This design was run with a modified .lib file in place of the original IHP SG13G2 PDK's. Gate delays, capacitances and power were changed (see the excerpt below), so these are not the results of the original IHP SG13G2. The PDK's .lef, .gds and wire RC files are unchanged.

File: src/rtl/gate_pipe.sv
// gate_pipe: reduces NUM_IN operand words through a selectable bitwise gate
// (AND / OR / XOR / NAND). The result travels through a DEPTH-stage valid/ready
// pipeline that collapses bubbles. A wrapping counter tracks delivered results.
//
// Ports:
//   clk, rst_n           clock, asynchronous active-low reset
//   in_valid / in_ready  upstream handshake (in_ready is combinational from out_ready)
//   in_op                00=AND 01=OR 10=XOR 11=NAND
//   in_data              operand k at bits [k*WIDTH +: WIDTH]
//   out_valid/out_ready  downstream handshake
//   out_data             result word (keeps its last value when out_valid=0)
//   out_cnt              results delivered, wraps at 2^CNT_W
//   out_par              (GATE_PIPE_PARITY_EN only) XOR of all out_data bits
//
// Optional feature macro: GATE_PIPE_PARITY_EN
module gate_pipe #(
    parameter int WIDTH  = 8,
    parameter int NUM_IN = 2,
    parameter int DEPTH  = 2,
    parameter int CNT_W  = 16
) (
    input  logic                    clk,
    input  logic                    rst_n,
    input  logic                    in_valid,
    output logic                    in_ready,
    input  logic [1:0]              in_op,
    input  logic [NUM_IN*WIDTH-1:0] in_data,
    output logic                    out_valid,
    input  logic                    out_ready,
`ifdef GATE_PIPE_PARITY_EN
    output logic                    out_par,
`endif
    output logic [WIDTH-1:0]        out_data,
    output logic [CNT_W-1:0]        out_cnt
);

    localparam logic [1:0] OP_AND  = 2'b00;
    localparam logic [1:0] OP_OR   = 2'b01;
    localparam logic [1:0] OP_XOR  = 2'b10;
    localparam logic [1:0] OP_NAND = 2'b11;

    logic [WIDTH-1:0] red_and, red_or, red_xor, gate_res;
    logic [DEPTH-1:0] v_q, v_d, adv;
    logic [WIDTH-1:0] d_q [DEPTH];
    logic [WIDTH-1:0] d_d [DEPTH];
    logic [CNT_W-1:0] cnt_q, cnt_d;
    // Holds in_ready low until the first clock edge after reset release.
    logic             alive_q, alive_d;
    logic             accept;

    always_comb begin
        red_and = in_data[WIDTH-1:0];
        red_or  = in_data[WIDTH-1:0];
        red_xor = in_data[WIDTH-1:0];
        for (int k = 1; k < NUM_IN; k++) begin
            red_and = red_and & in_data[k*WIDTH +: WIDTH];
            red_or  = red_or  | in_data[k*WIDTH +: WIDTH];
            red_xor = red_xor ^ in_data[k*WIDTH +: WIDTH];
        end
        case (in_op)
            OP_AND:  gate_res = red_and;
            OP_OR:   gate_res = red_or;
            OP_XOR:  gate_res = red_xor;
            OP_NAND: gate_res = ~red_and;
            default: gate_res = red_and;
        endcase
    end

    // Advance chain, evaluated from the output backwards so an empty stage
    // downstream lets its upstream neighbour move even when the output stalls.
    always_comb begin
        adv = '0;
        adv[DEPTH-1] = v_q[DEPTH-1] & out_ready;
        for (int i = DEPTH-2; i >= 0; i--) begin
            adv[i] = v_q[i] & (~v_q[i+1] | adv[i+1]);
        end
    end

    assign in_ready = alive_q & (~v_q[0] | adv[0]);
    assign accept   = in_valid & in_ready;
    assign alive_d  = 1'b1;

    always_comb begin
        v_d = v_q;
        d_d = d_q;
        if (accept) begin
            v_d[0] = 1'b1;
            d_d[0] = gate_res;
        end else if (adv[0]) begin
            v_d[0] = 1'b0;
        end
        for (int i = 1; i < DEPTH; i++) begin
            if (adv[i-1]) begin
                v_d[i] = 1'b1;
                d_d[i] = d_q[i-1];
            end else if (adv[i]) begin
                v_d[i] = 1'b0;
            end
        end
    end

    assign cnt_d = adv[DEPTH-1] ? cnt_q + CNT_W'(1) : cnt_q;

    always_ff @(posedge clk or negedge rst_n) begin
        if (!rst_n) begin
            v_q     <= '0;
            cnt_q   <= '0;
            alive_q <= 1'b0;
            for (int i = 0; i < DEPTH; i++) d_q[i] <= '0;
        end else begin
            v_q     <= v_d;
            cnt_q   <= cnt_d;
            alive_q <= alive_d;
            for (int i = 0; i < DEPTH; i++) d_q[i] <= d_d[i];
        end
    end

    assign out_valid = v_q[DEPTH-1];
    assign out_data  = d_q[DEPTH-1];
    assign out_cnt   = cnt_q;

`ifdef GATE_PIPE_PARITY_EN
    // Parity bit rides alongside each data stage with identical load rules.
    logic [DEPTH-1:0] p_q, p_d;

    always_comb begin
        p_d = p_q;
        if (accept) p_d[0] = ^gate_res;
        for (int i = 1; i < DEPTH; i++) begin
            if (adv[i-1]) p_d[i] = p_q[i-1];
        end
    end

    always_ff @(posedge clk or negedge rst_n) begin
        if (!rst_n) p_q <= '0;
        else        p_q <= p_d;
    end

    assign out_par = p_q[DEPTH-1];
`endif

endmodule

File: config.mk
export PLATFORM = ihp-sg13g2
export DESIGN_NAME = gate_pipe
export DESIGN_NICKNAME = d
export VERILOG_FILES = /design/src/rtl/gate_pipe.sv
export SDC_FILE = /design/constraint.sdc
export NUM_CORES = 1
export LEC_CHECK = 0
export ABC_CLOCK_PERIOD_IN_PS = 1030
export BUFFER_PORTS_ARGS = -buffer_cell sg13g2_buf_4
export CAP_MARGIN = 20
export CORE_ASPECT_RATIO = 0.75
export CORE_MARGIN = 18
export CORE_UTILIZATION = 25
export CTS_CLUSTER_SIZE = 6
export DETAILED_ROUTE_END_ITERATION = 12
export LIB_FILES = /design/modified/sg13g2_stdcell_typ_1p20V_25C.lib
export SLEW_MARGIN = 20
export SYNTH_ARGS = -nofsm -noshare
export SYNTH_HDL_FRONTEND = slang
export SYNTH_SLANG_ARGS = --single-unit
File: constraint.sdc
create_clock -name clk -period 1.03 [get_ports clk]
set_input_delay 0.206 -clock clk [delete_from_list [all_inputs] [get_ports clk]]
set_output_delay 0.206 -clock clk [all_outputs]
set_load 0.05 [all_outputs]
File: ihp-sg13g2_excerpts/config.mk
# Some lines of ihp-sg13g2/config.mk
# A value set with ?= is a default, which the design's own settings replace.
export DONT_USE_CELLS += \
sg13g2_lgcp_1 \
sg13g2_sighold \
sg13g2_slgcp_1 \
sg13g2_dfrbp_2
export IO_PLACER_V ?= Metal2
export IO_PLACER_H ?= Metal3
export MIN_ROUTING_LAYER    ?= Metal2
export MAX_ROUTING_LAYER    ?= Metal5
File: ihp-sg13g2_excerpts/tech.lef
# Some lines of ihp-sg13g2/lef/sg13g2_tech.lef
LAYER Metal2
  TYPE ROUTING ;
  DIRECTION VERTICAL ;
  PITCH 0.48 ;
  WIDTH 0.20 ;
END Metal2
LAYER Metal3
  TYPE ROUTING ;
  DIRECTION HORIZONTAL ;
  PITCH 0.42 ;
  WIDTH 0.20 ;
END Metal3
LAYER Metal4
  TYPE ROUTING ;
  DIRECTION VERTICAL ;
  PITCH 0.48 ;
  WIDTH 0.20 ;
END Metal4
LAYER Metal5
  TYPE ROUTING ;
  DIRECTION HORIZONTAL ;
  PITCH 0.42 ;
  WIDTH 0.20 ;
END Metal5
# Some lines of ihp-sg13g2/lef/sg13g2_stdcell.lef
SITE CoreSite
  CLASS CORE ;
  SIZE 0.48 BY 3.78 ;
END CoreSite
File: ihp-sg13g2_excerpts/setRC.tcl
# Some lines of ihp-sg13g2/setRC.tcl
# Resistance in kohm and capacitance in pF, per um of wire. Final timing uses extracted values instead.
set_layer_rc -layer Metal2 -resistance 2.53519E-03 -capacitance 1.69121E-04
set_layer_rc -layer Metal3 -resistance 1.54329E-03 -capacitance 1.82832E-04
set_layer_rc -layer Metal4 -resistance 6.31424E-04 -capacitance 1.66454E-04
set_layer_rc -layer Metal5 -resistance 6.84051E-04 -capacitance 8.57431E-05
set_wire_rc -signal -resistance 2.07259E-03 -capacitance 1.73072E-04
set_wire_rc -clock -resistance 2.48603E-03 -capacitance 1.44812E-04
File: ihp-sg13g2_excerpts/modified/cells.lib
/* Modified .lib (not the original IHP SG13G2 values) */
/* An excerpt, not the whole library; the values are the modified ones that the flow read. Cells:
   for some kinds of gate, the type with the most total area after synthesis of run 1. It also
   covers part of the worst setup path after synthesis of run 1. Some of that path's arcs have their
   delay table, with only the index points near the path's slews and loads. Where several tables fit
   an arc's edges, the slowest sets its delay; tables that set no delay on this path are left out.
   The other tables are samples, cut to their first index points. Other cells, attributes and tables
   are omitted. */
/* /design/modified/sg13g2_stdcell_typ_1p20V_25C.lib (modified) */
library (sg13g2_stdcell_typ_1p20V_25C) {
  delay_model : table_lookup;
  capacitive_load_unit (1,pf);
  leakage_power_unit : "1pW";
  time_unit : "1ns";
  voltage_unit : "1V";
  nom_voltage : 1.2;
  power_lut_template (POWER_7x7ds1) {
    variable_1 : input_transition_time;
    variable_2 : total_output_net_capacitance;
  }
  lu_table_template (TIMING_DELAY_7x7ds1) {
    variable_1 : input_net_transition;
    variable_2 : total_output_net_capacitance;
  }
  power_lut_template (passive_POWER_7x1ds1) {
    variable_1 : input_transition_time;
  }
  cell (sg13g2_a21oi_1) {
    area : 9.072;
    cell_leakage_power : 119.056;
    pin (Y) {
      direction : "output";
      function : "!((A1*A2)+B1)";
      timing () {
        related_pin : "A1";
        timing_sense : negative_unate;
        timing_type : combinational;
        cell_rise (TIMING_DELAY_7x7ds1) {
          index_1 ("0.0186, 0.0966");
          index_2 ("0.001, 0.0234, 0.039");
          values ( \
            "0.0398737, 0.151898, 0.228426", \
            "0.0617506, 0.179488, 0.256376" \
          );
        }
      }
      internal_power () {
        related_pin : "B1";
        rise_power (POWER_7x7ds1) {
          index_1 ("0.0186, 0.0966");
          index_2 ("0.001, 0.0234");
          values ( \
            "0.00286621, 0.00343808", \
            "0.00279024, 0.00312001" \
          );
        }
      }
    }
    pin (A1) {
      direction : "input";
      capacitance : 0.00268239;
      rise_capacitance : 0.00265747;
      fall_capacitance : 0.00270731;
    }
    pin (A2) {
      direction : "input";
      capacitance : 0.00271405;
      rise_capacitance : 0.00275528;
      fall_capacitance : 0.00267281;
    }
    pin (B1) {
      direction : "input";
      capacitance : 0.00256168;
      rise_capacitance : 0.00262443;
      fall_capacitance : 0.00249893;
    }
  }
  cell (sg13g2_and3_1) {
    area : 12.7008;
    cell_leakage_power : 104.13;
    pin (X) {
      direction : "output";
      function : "(A*B*C)";
      timing () {
        related_pin : "A";
        timing_sense : positive_unate;
        timing_type : combinational;
        cell_rise (TIMING_DELAY_7x7ds1) {
          index_1 ("0.0186, 0.0966, 0.174");
          index_2 ("0.001, 0.0234, 0.039");
          values ( \
            "0.115972, 0.213505, 0.270218", \
            "0.156993, 0.255185, 0.312269", \
            "0.186855, 0.287028, 0.34414" \
          );
        }
      }
    }
    pin (A) {
      direction : "input";
      capacitance : 0.00223143;
      rise_capacitance : 0.00222517;
      fall_capacitance : 0.00223769;
    }
    pin (B) {
      direction : "input";
      capacitance : 0.00221268;
      rise_capacitance : 0.00224975;
      fall_capacitance : 0.00217562;
    }
    pin (C) {
      direction : "input";
      capacitance : 0.00221978;
      rise_capacitance : 0.00226742;
      fall_capacitance : 0.00217215;
    }
  }
  cell (sg13g2_buf_1) {
    area : 7.2576;
    cell_leakage_power : 84.9441;
    pin (X) {
      direction : "output";
      function : "A";
      timing () {
        related_pin : "A";
        timing_sense : positive_unate;
        timing_type : combinational;
        cell_rise (TIMING_DELAY_7x7ds1) {
          index_1 ("0.0186, 0.0966, 0.174");
          index_2 ("0.001, 0.0234");
          values ( \
            "0.0596411, 0.138378", \
            "0.0995692, 0.179074", \
            "0.124546, 0.204935" \
          );
        }
      }
    }
    pin (A) {
      direction : "input";
      capacitance : 0.00165227;
      rise_capacitance : 0.00167369;
      fall_capacitance : 0.00163086;
    }
  }
  cell (sg13g2_dfrbpq_1) {
    area : 48.9888;
    cell_leakage_power : 592.199;
    pin (Q) {
      direction : "output";
      function : "IQ";
      timing () {
        related_pin : "CLK";
        timing_sense : non_unate;
        timing_type : rising_edge;
        cell_rise (TIMING_DELAY_7x7ds1) {
          index_1 ("0.0186, 0.0966");
          index_2 ("0.039, 0.0648");
          values ( \
            "0.188059, 0.239087", \
            "0.215225, 0.265999" \
          );
        }
      }
    }
    pin (CLK) {
      direction : "input";
      capacitance : 0.00279738;
      rise_capacitance : 0.00299904;
      fall_capacitance : 0.0025621;
      internal_power () {
        rise_power (passive_POWER_7x1ds1) {
          index_1 ("0.0186, 0.0966, 0.174");
          values ( \
            "0.0132562, 0.0127926, 0.0128243" \
          );
        }
      }
    }
    pin (D) {
      direction : "input";
      capacitance : 0.00143382;
      rise_capacitance : 0.00142363;
      fall_capacitance : 0.00144402;
    }
    pin (RESET_B) {
      direction : "input";
      capacitance : 0.00513753;
      rise_capacitance : 0.00514756;
      fall_capacitance : 0.00512916;
    }
    ff (IQ,IQN) {
      clear : "RESET_B'";
      clocked_on : "CLK";
      next_state : "D";
    }
  }
  cell (sg13g2_inv_1) {
    area : 5.4432;
    cell_leakage_power : 73.7137;
    pin (Y) {
      direction : "output";
      function : "!(A)";
      timing () {
        related_pin : "A";
        timing_sense : negative_unate;
        timing_type : combinational;
        cell_rise (TIMING_DELAY_7x7ds1) {
          index_1 ("0.0186, 0.0966, 0.174");
          index_2 ("0.001, 0.0234");
          values ( \
            "0.0158348, 0.0653706", \
            "0.0306717, 0.0980818", \
            "0.0380837, 0.123993" \
          );
        }
      }
    }
    pin (A) {
      direction : "input";
      capacitance : 0.00237998;
      rise_capacitance : 0.00242294;
      fall_capacitance : 0.00233704;
    }
  }
  cell (sg13g2_mux2_1) {
    area : 18.144;
    cell_leakage_power : 253.729;
    pin (X) {
      direction : "output";
      function : "(!S*A0)+(S*A1)";
      timing () {
        related_pin : "A0";
        timing_sense : positive_unate;
        timing_type : combinational;
        cell_rise (TIMING_DELAY_7x7ds1) {
          index_1 ("0.0186, 0.0966, 0.174");
          index_2 ("0.001, 0.0234, 0.039");
          values ( \
            "0.0528785, 0.100146, 0.129856", \
            "0.0766482, 0.124138, 0.153913", \
            "0.0928234, 0.140911, 0.170782" \
          );
        }
      }
    }
    pin (A0) {
      direction : "input";
      capacitance : 0.00275274;
      rise_capacitance : 0.00279478;
      fall_capacitance : 0.0027107;
    }
    pin (A1) {
      direction : "input";
      capacitance : 0.00285576;
      rise_capacitance : 0.00289763;
      fall_capacitance : 0.0028139;
    }
    pin (S) {
      direction : "input";
      capacitance : 0.00499981;
      rise_capacitance : 0.00504562;
      fall_capacitance : 0.00495399;
    }
  }
  cell (sg13g2_nand2_1) {
    area : 7.2576;
    cell_leakage_power : 96.6823;
    pin (Y) {
      direction : "output";
      function : "!(A*B)";
    }
    pin (A) {
      direction : "input";
      capacitance : 0.00227988;
      rise_capacitance : 0.00231284;
      fall_capacitance : 0.00224693;
    }
    pin (B) {
      direction : "input";
      capacitance : 0.00235271;
      rise_capacitance : 0.00244586;
      fall_capacitance : 0.00225956;
    }
  }
  cell (sg13g2_nand3_1) {
    area : 9.072;
    pin (Y) {
      direction : "output";
      function : "!(A*B*C)";
      timing () {
        related_pin : "C";
        timing_sense : negative_unate;
        timing_type : combinational;
        cell_fall (TIMING_DELAY_7x7ds1) {
          index_1 ("0.0186, 0.0966, 0.174");
          index_2 ("0.001, 0.0234");
          values ( \
            "0.0485784, 0.163636", \
            "0.070459, 0.190199", \
            "0.0849056, 0.212656" \
          );
        }
      }
    }
    pin (A) {
      direction : "input";
      capacitance : 0.00227502;
      rise_capacitance : 0.00230343;
      fall_capacitance : 0.0022466;
    }
    pin (B) {
      direction : "input";
      capacitance : 0.0023775;
      rise_capacitance : 0.00246078;
      fall_capacitance : 0.00229422;
    }
    pin (C) {
      direction : "input";
      capacitance : 0.00235354;
      rise_capacitance : 0.0024492;
      fall_capacitance : 0.00225789;
    }
  }
  cell (sg13g2_nand4_1) {
    area : 10.8864;
    pin (Y) {
      direction : "output";
      function : "!(A*B*C*D)";
      timing () {
        related_pin : "D";
        timing_sense : negative_unate;
        timing_type : combinational;
        cell_fall (TIMING_DELAY_7x7ds1) {
          index_1 ("0.174, 0.3294");
          index_2 ("0.001, 0.0234");
          values ( \
            "0.107525, 0.266421", \
            "0.129616, 0.300913" \
          );
        }
      }
    }
    pin (A) {
      direction : "input";
      capacitance : 0.00226811;
      rise_capacitance : 0.00229295;
      fall_capacitance : 0.00224327;
    }
    pin (B) {
      direction : "input";
      capacitance : 0.00237817;
      rise_capacitance : 0.00245451;
      fall_capacitance : 0.00230182;
    }
    pin (C) {
      direction : "input";
      capacitance : 0.00239297;
      rise_capacitance : 0.00247935;
      fall_capacitance : 0.00230658;
    }
    pin (D) {
      direction : "input";
      capacitance : 0.00236948;
      rise_capacitance : 0.0024658;
      fall_capacitance : 0.00227316;
    }
  }
  cell (sg13g2_nor4_1) {
    area : 10.8864;
    cell_leakage_power : 148.645;
    pin (Y) {
      direction : "output";
      function : "!(A+B+C+D)";
      timing () {
        related_pin : "A";
        timing_sense : negative_unate;
        timing_type : combinational;
        cell_rise (TIMING_DELAY_7x7ds1) {
          index_1 ("0.0966, 0.174, 0.3294");
          index_2 ("0.001, 0.0234, 0.039");
          values ( \
            "0.111517, 0.322852, 0.468079", \
            "0.124829, 0.338106, 0.483621", \
            "0.143006, 0.365105, 0.511083" \
          );
        }
      }
    }
    pin (A) {
      direction : "input";
      capacitance : 0.00301662;
      rise_capacitance : 0.00298192;
      fall_capacitance : 0.0030513;
    }
    pin (B) {
      direction : "input";
      capacitance : 0.00303303;
      rise_capacitance : 0.00302381;
      fall_capacitance : 0.00304224;
    }
    pin (C) {
      direction : "input";
      capacitance : 0.00300205;
      rise_capacitance : 0.00301603;
      fall_capacitance : 0.00298806;
    }
    pin (D) {
      direction : "input";
      capacitance : 0.00286092;
      rise_capacitance : 0.0029537;
      fall_capacitance : 0.00276814;
    }
  }
  cell (sg13g2_or2_1) {
    area : 9.072;
    cell_leakage_power : 78.1286;
    pin (X) {
      direction : "output";
      function : "(A+B)";
      timing () {
        related_pin : "A";
        timing_sense : positive_unate;
        timing_type : combinational;
        cell_rise (TIMING_DELAY_7x7ds1) {
          index_1 ("0.0186, 0.0966");
          index_2 ("0.001, 0.0234, 0.039");
          values ( \
            "0.0614397, 0.133352, 0.180694", \
            "0.101948, 0.174431, 0.22183" \
          );
        }
      }
    }
    pin (A) {
      direction : "input";
      capacitance : 0.00180219;
      rise_capacitance : 0.00179529;
      fall_capacitance : 0.00180908;
    }
    pin (B) {
      direction : "input";
      capacitance : 0.0016769;
      rise_capacitance : 0.00171474;
      fall_capacitance : 0.00163905;
    }
  }
  cell (sg13g2_tiehi) {
    area : 7.2576;
    cell_leakage_power : 68.518;
    pin (L_HI) {
      direction : "output";
      function : "1";
    }
  }
  cell (sg13g2_xnor2_1) {
    area : 14.5152;
    cell_leakage_power : 286.307;
    pin (Y) {
      direction : "output";
      function : "!(A^B)";
      timing () {
        related_pin : "B";
        timing_sense : positive_unate;
        timing_type : combinational;
        when : "A";
        cell_fall (TIMING_DELAY_7x7ds1) {
          index_1 ("0.0186, 0.0966");
          index_2 ("0.001, 0.0234");
          values ( \
            "0.0618683, 0.140343", \
            "0.0894039, 0.169954" \
          );
        }
      }
      internal_power () {
        related_pin : "B";
        rise_power (POWER_7x7ds1) {
          index_1 ("0.0186, 0.0966, 0.174");
          index_2 ("0.001, 0.0234");
          values ( \
            "0.00827285, 0.00823846", \
            "0.00792217, 0.00808612", \
            "0.00792797, 0.00810062" \
          );
        }
      }
    }
    pin (A) {
      direction : "input";
      capacitance : 0.004385;
      rise_capacitance : 0.00441088;
      fall_capacitance : 0.00435911;
    }
    pin (B) {
      direction : "input";
      capacitance : 0.00396888;
      rise_capacitance : 0.0039855;
      fall_capacitance : 0.00395227;
    }
  }
}
(results with the modified .lib)
The excerpt's cells in the synthesized netlist of run 1:

Instances and area
* dfrbpq_1: number 35, area of all instances 1714.6 µm²
* xnor2_1: number 13, area of all instances 188.7 µm²
* a21oi_1: number 16, area of all instances 145.2 µm²
* mux2_1: number 8, area of all instances 145.2 µm²
* and3_1: number 8, area of all instances 101.6 µm²
* nor4_1: number 9, area of all instances 98.0 µm²
* or2_1: number 9, area of all instances 81.6 µm²
* buf_1: number 11, area of all instances 79.8 µm²
* nand2_1: number 9, area of all instances 65.3 µm²
* nand3_1: number 6, area of all instances 54.4 µm²
* nand4_1: number 5, area of all instances 54.4 µm²
* tiehi: number 1, area of all instances 7.3 µm²
* inv_1: number 1, area of all instances 5.4 µm²
* types not in the excerpt (10): number 24, area of all instances 281.2 µm²
* all cells: number 155, area of all instances 3022.8 µm²

Worst setup path after synthesis of run 1, arc by arc:

No wires, ideal clock.

* path kind: flip-flop to flip-flop
* clock arrival at the launching flip-flop: 0.0000 ns

Arcs
* dfrbpq_1: pins CLK -> Q, transitions rise -> rise, input transition 0.0000 ns, output load 0.0645 pF, cell delay 0.2321 ns
* nand4_1: pins D -> Y, transitions rise -> fall, input transition 0.1902 ns, output load 0.0190 pF, cell delay 0.2389 ns
* nor4_1: pins A -> Y, transitions fall -> rise, input transition 0.2141 ns, output load 0.0090 pF, cell delay 0.2062 ns
* nand3_1: pins C -> Y, transitions rise -> fall, input transition 0.1710 ns, output load 0.0040 pF, cell delay 0.1012 ns
* xnor2_1: pins B -> Y, transitions fall -> fall, input transition 0.0717 ns, output load 0.0014 pF, cell delay 0.0822 ns

* arrival time: 0.8606 ns
* data required time: 0.9417 ns
* path slack: 0.0812 ns

(results with the modified .lib)
==> results by stage, run 1 <==
Status:
- The flow ran to the end, and the final reports show no timing, DRC or antenna violations.

STA:
- The transition time at the pin with the least slew margin is 0.288 ns.
- The number of max-fanout violations in the final report is 0.
- The final count of pins violating max slew came to 0.
- The worst setup slack after layout is 0.0948 ns.
- The total setup violations reported at the end of the flow is 0.
- The worst path needs 0.935 ns of the cycle, external delays included.
- The maximum clock frequency is 1.07 GHz.
- The number of hold-slack violations in the final timing report came to 0.
- The part of the cycle the worst path needs is 90.8%.
- On the final layout, the worst hold slack is 0.129 ns.
- Adding up every negative setup slack in the final design gives 0 ns.
- The worst slew margin relative to its limit is 88.5%.
- Setup repair after global routing left no endpoint under its margin.
- The final worst clock skew is around 0.0043 ns.

Place:
- The number of input and output port buffers inserted is 47.
- The last weighted congestion value of the routability-driven placer is ~0.47.
- Detailed placement ended at an HPWL of about 4500 um.
- Prior to clock tree synthesis, the placed netlist has a worst setup slack of 0.0246 ns.

Critical path:
- Data on the critical path arrives at its endpoint at 0.73 ns.
- The critical path's top delay family is simple AND/OR/NAND/NOR gates.
- The largest incremental delay on the critical path is 0.16 ns.
- Of all nets on the critical path, the largest fanout is 7.
- The cell with the largest stage delay on the worst path is dfrbpq_2.
- The critical path capture point type is a primary output.
- The most critical setup path has its startpoint at v_q[1].
- Walking the worst path, the cells encountered are nand3b_1 -> and2_1 -> buf_4.
- The required time of the critical path is between 0.8 and 0.9 ns.
- The number of buffer and inverter stages on the critical path is 1.
- The type of element launching the critical path is a flip-flop.
- The startpoint of the lowest-slack register-to-register path is v_q[1].
- The critical path is of the reg -> out type.

Die:
- The starting density of the core is 26.3%.
- The chip width is 163 um.
- The floorplan core area is 0.0115 mm2.
- The tap cell count is 0.
- The die covers around 0.021 mm2.
- Measured along the y axis, the die boundary spans 131 um.
- The floorplan has 24 rows.
- Pin placement for this block handled 48 I/O pins.

Clock network:
- The count of H-tree levels built during CTS is 3.
- The register clock-pin slew on the reported worst setup and hold paths is roughly 0.050 ns.
- The cts-stage hold buffer count is 0.
- The insertion delay to the later sink of the worst-skew pair is 0.26 ns.
- Buffers inserted during clock tree synthesis total 9.
- The TritonCTS sink count is 35.
- The cell at the root of the clock tree is buf_4.
- The clock tree from TritonCTS is done.
- The largest buffer count on any clock path is 2.

Detailed routing:
- The post-detailed-route via-to-cell ratio is 5.65.
- The wire length on Metal3 is 2530 um.
- The top metal layer carrying routed signals is Metal4.
- After detailed routing, the number of remaining DRC violations is 0.
- For this block, the routed nets add up to 5600 um of wire.
- The total vias in the final route is ~1200.
- The detail route stage leaves a number of antenna-violating nets equal to 0.
- The pre-antenna-repair detailed-routing pass consisted of 4 iterations.
- In the final routing, the length of wire on Metal2 measures between 3000 and 4000 um.
- In the detailed route, the total length drawn on Metal4 is around 15 um.
- Dividing the detail-routed wire length by the instance count gives ~26 um.
- The DRC marker count from the first detailed-route iteration is 67.

GRT:
- The initial antenna violation count came to 0.
- Global routing used 3.71% of the available tracks.
- The number of global-route vias before repair came to 1313.
- The residual overflow from global routing is 0.
- The global-route wire length before repair is between 8000 and 9000 um.
- Entering global routing, the biggest net connects 9 pins.

Final layout:
- The proportion of layout cells with a drive suffix above 1 is roughly 30%.
- The number of inserted diodes is 0.
- Compared with the post-synthesis result, the final layout area differs by 29.5%.
- At the end of the flow, the number of nets in the layout was about 240.

Synth:
- Counting distinct cell types in the post-synthesis netlist gives 23.
- The area of the mapped netlist is 0.00302 mm2.
- The post-synth net total is 177.
- The number of synthesis warnings is 1.
- The sequential share of the synthesized area is 56.7%.
- The synthesized instance count is about 160.
- The number of synthesized register bits is 35.
- A synthesized cell averages 19.5 um2.

Power:
- The power density of the placed cells is 1200 mW/mm2.
- The analysis attributes to cell leakage a power of 577 nW.
- IR analysis of the VDD net gives a maximum drop of between 10000 and 15000 uV.

Hold path:
- The worst hold path belongs to the class in -> reg.
- The hold path startpoint is out_ready.

Flow run:
- Across the run, the number of max-cap violations was 0.
cells in the mapped netlist, drive strengths merged:
cell type / number / area, um2
a21o: 8 / 102
and2: 1 / 9.07
tiehi: 1 / 7.26
and4: 1 / 14.5
dfrbpq: 35 / 1710
xor2: 3 / 43.5
nor3: 1 / 9.07
inv: 1 / 5.44
nor2: 2 / 14.5
nand3: 6 / 54.4
and3: 8 / 102
nand2: 9 / 65.3
nand3b: 1 / 12.7
xnor2: 13 / 189
nand2b: 2 / 18.1
buf: 15 / 116
nor4: 10 / 120
or2: 9 / 81.6
a21oi: 16 / 145
mux2: 8 / 145
nand4: 5 / 54.4
registers in the layout (all words and copies together) (netlist names):
signal / cells
out_cnt: 16
alive_q: 1
out_data: 8
d_q: 8
v_q: 2
per-stage QoR:
| stage | util, % | cell area [um2] | cells | total power, mW |
|---|---|---|---|---|
| after CTS | 34.0 | 3910 | 217 | 4.77 |
| after floorplan | - | 3020 | 155 | 3.43 |
| final | 34.0 | 3910 | 217 | 4.71 |
| after global routing | 34.0 | 3910 | 217 | 4.89 |
| after detailed placement | 32.2 | 3700 | 202 | 3.86 |
| after global placement | 32.2 | 3700 | 202 | 3.85 |
layout make-up:
class                      instances  area [um2]
fill                             745        7580
sequential                        35        1720
multi-input combinational        103        1180
timing repair buffer              63         802
clock buffer                      14         203
tie                                1        7.26
inverter                           1        5.44
per-layer routing:
| layer | vias up | track usage [%] |
|---|---|---|
| Metal5 | - | 0 |
| Metal4 | 0 | 0 |
| Metal3 | 6 | 6.14 |
| Metal2 | 528 | 8.98 |
| Metal1 | 693 | - |
layout by cell type, fill, tap and decap left out, types with 2 or more instances in the layout:
master    count
a21oi_1      16
nand2b_1      2
buf_2         2
or2_1         9
nand2_1       9
nand4_1       5
and3_1        8
mux2_1        8
nand3_1       6
nor2_1        2
a21o_1        8
buf_4        61
nor4_1        9
xor2_1        3
xnor2_1      13
buf_1        14
dfrbpq_1     34
power breakdown:
| group | switching, mW | internal (mW) | total (mW) |
|---|---|---|---|
| combinational | 0.538 | 0.513 | 1.05 |
| sequential | 0.130 | 2.63 | 2.76 |
| clock | 0.305 | 0.596 | 0.901 |
| total | 0.973 | 3.74 | 4.71 |
logic make-up after synthesis:
group	after synthesis	share of synthesized area, %
simple gates	55	18.4
mux	8	4.80
compound gates	24	8.16
buf+inv	16	4.02
xor+xnor	16	7.68
flops	35	56.7
other cells	1	0.240
timing repair:
action	in CTS	in global routing
hold endpoints to repair	0	0
setup endpoints to repair	1	1
setup buffers	1	0
pin swaps	2	0
resized for setup	0	1
worst register-to-register path: cells and delay by family (launching register included):
family	cells	stage delay (ns)
AND/OR/NAND/NOR	3	0.30
buffers and inverters	2	0.25
flip-flops	1	0.15
AO/OA/AOI/OAI	1	0.09
final timing paths:
check                         endpoint  slack (ns)  cells after the start
max                           in_ready        0.09                      3
min                         out_cnt[0]        0.13                      3
max reg2reg                     d_q[8]        0.16                      6
min reg2reg                out_cnt[15]        0.21                      1
max in group asynchronous   out_cnt[7]        0.56                      2
min in group asynchronous      d_q[13]        0.14                      1
(Power assumes the default switching activity.)
==> run 2: changes to the inputs <==
- GPL_TIMING_DRIVEN: unset -> 0
(results with the modified .lib)
==> run 2 against run 1 <==
- cell count up 5.1%
- critical path type unchanged
- clock power rose by 0.6%
- count of clock-buffer cells in the layout did not move
- non-clock buffer count grew 11
==> results by stage, run 2 (synthesis results as in run 1) <==
Clock network:
- The TritonCTS sink count is 35 (unchanged).
- TritonCTS built the clock tree.
- The insertion delay to the later sink of the worst-skew pair was 0.26 ns (about the same).
- The count of H-tree levels built during CTS is 3 (unchanged).
- The tree is rooted in a buf_4.
- The clock buffer count from CTS is 9 (unchanged).
- The largest buffer count on any clock path is 2 (unchanged).
- The register clock-pin slew on the reported worst setup and hold paths is 0.05 ns (about the same).

GRT:
- The global-route wire length before repair is 9140 um (+5.4%).
- The number of global-route vias before repair was 1369 (+4.3%).
- The initial antenna violation count is 0 (unchanged).
- The overall track demand over capacity in global routing is 3.97% (+0.26 points).
- The residual overflow from global routing is 0 (unchanged).
- The largest net degree at the start of global routing is 9 (unchanged).

Critical path:
- The number of buffer and inverter stages on the critical path was 1 (unchanged).
- The critical path capture point type is a primary output.
- The cell with the largest stage delay on the worst path is dfrbpq_2.
- The data arrival at the endpoint of the critical path is 0.74 ns (about the same).
- The largest incremental delay on the critical path was 0.15 ns (about the same).
- The required time of the critical path is 0.82 ns (about the same).
- The critical path is of the reg -> out type.
- The worst-path maximum fanout is 5 (-2).
- Traced cell by cell, the critical path runs through nand3b_1 -> and2_1 -> buf_8.
- The type of element launching the critical path is a flip-flop.
- Grouping stages by cell kind, the critical path spends the most delay in simple AND/OR/NAND/NOR gates.

STA:
- The part of the cycle the worst path needs is 92.0% (+1.2 points).
- The final count of pins violating max slew came to 0 (unchanged).
- The number of max-fanout violations in the final report is 0 (unchanged).
- The worst setup slack after layout is 0.0821 ns (-0.0127 ns).
- The minimum clock period after layout is 0.948 ns (+0.0127 ns).
- The number of hold-slack violations in the final timing report is 0 (unchanged).
- The worst hold slack is 0.118 ns (-0.0102 ns).
- The final worst clock skew is 0.00395 ns (-0.000308 ns).
- The maximum clock frequency is 1.05 GHz (-1.3%).
- The total setup violations reported at the end of the flow is 0 (unchanged).
- The transition time at the pin with the least slew margin is 0.303 ns (+0.0154 ns).
- The worst slew margin relative to its limit is 87.9% (-0.61 points).
- Setup repair after global routing could not meet its margin everywhere.

Final layout:
- The number of inserted diodes is 0 (unchanged).
- The layout-stage area growth over the synthesis result is 32.6%.
- The cell area after layout is 0.00401 mm2 (+2.4%).
- The area used by multi-input combinational logic is 0.00118 mm2 (unchanged).
- The most common cell after layout, fill and taps aside is buf_4.
- The layout net count is 247 (+4.7%).
- The proportion of layout cells with a drive suffix above 1 is 29.8% (-0.13 points).
- The library cells used most frequently in the layout, excluding fill and tap cells, are 60 x buf_4, 33 x dfrbpq_1, 23 x buf_1.
- The share of the core filled with cells in the final layout is 34.9% (+0.82 points).
- The total of fill cells in the finished design was 733 (-1.6%).
- The number of flip-flops under the largest register name is 16 (unchanged).
- The area taken by flip-flops and latches is 0.00172 mm2 (+0.11%).

Power:
- The largest vdd supply drop is 13200 uV (+22%).
- The static power due to leakage came to 574 nW (-0.66%).
- The power density of the placed cells is 1190 mW/mm2 (-1.1%).

Detailed routing:
- The number of routed nets with antenna violations is 0 (unchanged).
- The count of unresolved DRC violations after routing is 0 (unchanged).
- The DRC marker count from the first detailed-route iteration was 66 (-1.5%).
- The post-detailed-routing wire length is 5830 um (+4.3%).
- The length of the first detailed-routing pass in iterations is 4 (unchanged).
- The average routed wire per standard cell is 25.6 um (-0.78%).
- The total vias in the final route was 1305 (+6.4%).
- The post-detailed-route via-to-cell ratio came to 5.72 (+1.2%).

Die:
- The floorplan core area came to 0.0115 mm2 (unchanged).
- The floorplan die area came to 0.0214 mm2 (unchanged).
- The number of top-level pins is 48 (unchanged).
- The chip width is 163 um (unchanged).
- The tap cell count is 0 (unchanged).
- The vertical extent of the die came to 131 um (unchanged).
- The starting density of the core is 26.3% (unchanged).
- The floorplan row count is 24 (unchanged).

Place:
- The post-placement worst setup slack is -0.221 ns (-0.245 ns).
- The sum of net half-perimeters after detailed placement is 4590 um (+1.8%).
- The area of placed instances was 0.00373 mm2 (+0.88%).
- The number of input and output port buffers inserted came to 45 (-4.3%).
- The last weighted congestion value of the routability-driven placer is 0.474 (about the same).

Hold path:
- The classification of the worst-slack hold path is in -> reg.

Status:
- The flow ran to the end, and the final reports show no timing, DRC or antenna violations.

Flow run:
- The number of max-cap violations is 0 (unchanged).
==> run 2: area by class of cell <==
type	instances	share of cell area, %
buffer	15	3.03
clock buffer	14	5.07
inverter	1	0.136
multi-input combinational	103	29.4
sequential	35	42.9
tie	1	0.181
timing repair buffer	59	19.3
==> run 2: layer usage <==
layer	vias up	global-route usage, %	routed length (um)
Metal4	0	0	87
Metal5	-	0	0
Metal2	580	9.42	3040
Metal1	708	-	-
Metal3	17	6.71	2700
==> run 2: worst paths after layout <==
| path | start | end | slack [ns] | depth (start not counted) |
|---|---|---|---|---|
| max | v_q[1] | in_ready | 0.08 | 3 |
| min | out_ready | out_cnt[0] | 0.12 | 3 |
| max reg2reg | v_q[1] | d_q[14] | 0.12 | 7 |
| min reg2reg | out_cnt[15] | out_cnt[15] | 0.20 | 1 |
| max in group asynchronous | rst_n | out_cnt[13] | 0.37 | 3 |
| min in group asynchronous | rst_n | out_data[3] | 0.31 | 2 |
==> run 2: where the power goes <==
part | switching, mW | internal (mW)
Clock | 0.310 | 0.595
Combinational | 0.560 | 0.562
Sequential | 0.116 | 2.63
==> run 2: stage by stage <==
| stage | instances | power (mW) | TNS [ns] |
|---|---|---|---|
| 2_1_floorplan | 155 | 3.43 | 0 |
| 3_3_place_gp | 200 | 3.88 | -0.249 |
| 3_5_place_dp | 208 | 3.90 | -1.61 |
| 4_1_cts | 223 | 4.82 | 0 |
| 5_1_grt | 228 | 4.97 | -0.0214 |
| 6_report | 228 | 4.78 | 0 |
==> run 2: what timing repair did <==
action                     CTS  global route
setup endpoints to repair    8             9
setup buffers                1             5
pin swaps                    1             3
hold buffers                 0             0
gates resized for setup      3             3
==> run 2: worst min-delay path: stages <==
cell and delay (ns):
buf_4 0.08, nand2_1 0.03, xnor2_1 0.04
==> run 3: changes to the inputs <==
- CORE_ASPECT_RATIO: 0.75 -> unset
(results with the modified .lib)
==> run 3 against run 2 <==
- setup slack worse by 0.0054 ns
- global-route usage is essentially flat
- first-iteration DRC count fell by 21%
- cell count is the same
- critical path depth unchanged
- routed wire length decreased by 0.17%
- fmax fell by 0.57%
- die area down 0.38%
- register-to-register slack about the same
- count of clock-buffer cells in the layout is the same
- sequential cell count did not move
- clock power rose by 0.4%
- largest power group unchanged
- highest routed layer unchanged
==> results by stage, run 3 (synthesis results as in run 1) <==
Final layout:
- The share of the core filled with cells in the final layout was 34.5% (-0.40 points).
- Leaving out fill and tap cells, the most frequent cells in the layout are 58 x buf_4, 34 x dfrbpq_1, 25 x buf_1.
- From synthesis to final layout, the design area changed by 32.1%.
- Leaving out fill and tap cells, the most frequent cell in the layout is buf_4.
- The cell area after layout is 0.00399 mm2 (-0.41%).
- The number of inserted diodes is 0 (unchanged).
- The number of flip-flops under the largest register name is 16 (unchanged).
- The layout net count was 247 (unchanged).
- The proportion of layout cells with a drive suffix above 1 came to 28.5% (-1.3 points).

Power:
- The static power due to leakage is 579 nW (+0.99%).
- The power density of the placed cells came to 1200 mW/mm2 (+0.51%).
- The post-route total power was 4.78 mW (+0.10%).
- The largest vdd supply drop is 9800 uV (-26%).

Detailed routing:
- The post-detailed-route via-to-cell ratio was 5.69 (-0.54%).
- The post-detailed-routing wire length is 5820 um (-0.17%).
- The number of routed nets with antenna violations came to 0 (unchanged).
- The length of the first detailed-routing pass in iterations is 4 (unchanged).
- The average routed wire per standard cell is 25.5 um (-0.17%).
- The DRC marker count from the first detailed-route iteration came to 52 (-21%).
- The count of unresolved DRC violations after routing is 0 (unchanged).
- The total vias in the final route came to 1298 (-0.54%).

Critical path:
- STA classifies the critical path endpoint as a primary output.
- The largest incremental delay on the critical path is 0.16 ns (about the same).
- The type of element launching the critical path is a flip-flop.
- The flop-to-flop setup slack is 0.11 ns (about the same).
- On the critical path, the stage with the largest delay is an instance of dfrbpq_2.
- The data arrival at the endpoint of the critical path is 0.75 ns (about the same).
- The worst-path maximum fanout was 7 (+2).
- Traced cell by cell, the critical path runs through nand3b_1 -> and2_1 -> buf_8.
- The startpoint-to-endpoint class of the critical path is reg -> out.
- The required time of the critical path is 0.82 ns (about the same).

Clock network:
- The TritonCTS sink count is 35 (unchanged).
- The count of H-tree levels built during CTS is 3 (unchanged).
- The clock buffer count from CTS is 9 (unchanged).
- TritonCTS built the clock tree.
- The register clock-pin slew on the reported worst setup and hold paths is 0.05 ns (about the same).
- The insertion delay to the later sink of the worst-skew pair is 0.27 ns (about the same).
- The cts-stage hold buffer count came to 0 (unchanged).
- The largest buffer count on any clock path is 2 (unchanged).
- The tree is rooted in a buf_4.

Die:
- The vertical extent of the die is 146 um (+11%).
- The floorplan die area is 0.0213 mm2 (-0.38%).
- The starting density of the core is 26.1% (-0.20 points).
- The chip width is 146 um (-10%).
- The number of top-level pins was 48 (unchanged).
- The floorplan row count is 28 (+17%).
- The tap cell count is 0 (unchanged).
- The floorplan core area is 0.0116 mm2 (+0.76%).

Flow run:
- The number of max-cap violations came to 0 (unchanged).

Place:
- The area of placed instances is 0.00373 mm2 (unchanged).
- The post-placement worst setup slack is -0.176 ns (+0.0446 ns).
- The number of input and output port buffers inserted is 45 (unchanged).
- The last weighted congestion value of the routability-driven placer is 0.507 (+6.9%).
- The sum of net half-perimeters after detailed placement is 4500 um (-2.0%).

STA:
- The worst slew margin relative to its limit is 89.3% (+1.4 points).
- The number of hold-slack violations in the final timing report is 0 (unchanged).
- The minimum clock period after layout is 0.953 ns (+0.00544 ns).
- The part of the cycle the worst path needs is 92.6% (+0.53 points).
- The total negative slack is 0 ns (unchanged).
- The final count of pins violating max slew is 0 (unchanged).
- The transition time at the pin with the least slew margin came to 0.269 ns (-0.0345 ns).
- The number of max-fanout violations in the final report is 0 (unchanged).
- The total setup violations reported at the end of the flow is 0 (unchanged).
- The worst setup slack after layout is 0.0767 ns (-0.00544 ns).
- The final worst clock skew is 0.00804 ns (+0.00409 ns).
- The maximum clock frequency is 1.05 GHz (-0.57%).

GRT:
- The global-route wire length before repair came to 9070 um (-0.70%).
- The number of global-route vias before repair is 1353 (-1.2%).
- The residual overflow from global routing was 0 (unchanged).
- The initial antenna violation count is 0 (unchanged).
- The overall track demand over capacity in global routing is 4.00% (+0.033 points).
- The largest net degree at the start of global routing is 9 (unchanged).

Status:
- The run finished with clean final reports.

Hold path:
- The path class of the tightest hold or removal check is in -> async.
## run 3: critical path, delay by kind of cell (launching register included)
family                 cells  cell delay [ns]
flip-flops                 1             0.16
buffers and inverters      1             0.11
AND/OR/NAND/NOR            2             0.21
## run 3: final timing paths
kind	depth (start not counted)	from	to
setup / recovery	3	v_q[1]	in_ready
hold / removal	1	rst_n	out_cnt[9]
setup reg to reg	4	v_q[1]	out_cnt[15]
hold reg to reg	1	out_cnt[15]	out_cnt[15]
max in group asynchronous	3	rst_n	out_cnt[6]
min in group clk	3	out_ready	out_cnt[0]
## run 3: layout make-up
cell class,count,area (um2)
inverter,1,5.44
multi-input combinational,103,1180
buffer,14,107
clock buffer,14,203
fill,747,7590
tie,1,7.26
timing repair buffer,60,773
sequential,35,1720
## run 3: metal layers
metal   routed length [um]  GRT usage (%)
Metal4                  13              0
Metal2                3090           9.78
Metal5                   0              0
Metal3                2720           6.60
## run 3: metrics by stage
step | std cells | hold WS (ns)
final | 228 | 0.109
after global routing | 228 | 0.0716
after CTS | 227 | 0.0974
after detailed placement | 208 | 0.194
after global placement | 200 | 0.193
after floorplan | 155 | 0.196
## run 3: where the power goes
part	switching, mW	internal, mW
Clock	0.314	0.595
Combinational	0.563	0.552
Sequential	0.125	2.63
## run 3: what timing repair did
item / CTS / global route
gates resized for setup: 2 / 1
pin swaps: 1 / 3
endpoints found under the setup margin: 7 / 7
hold endpoints to repair: 0 / 0
setup buffers: 5 / 2
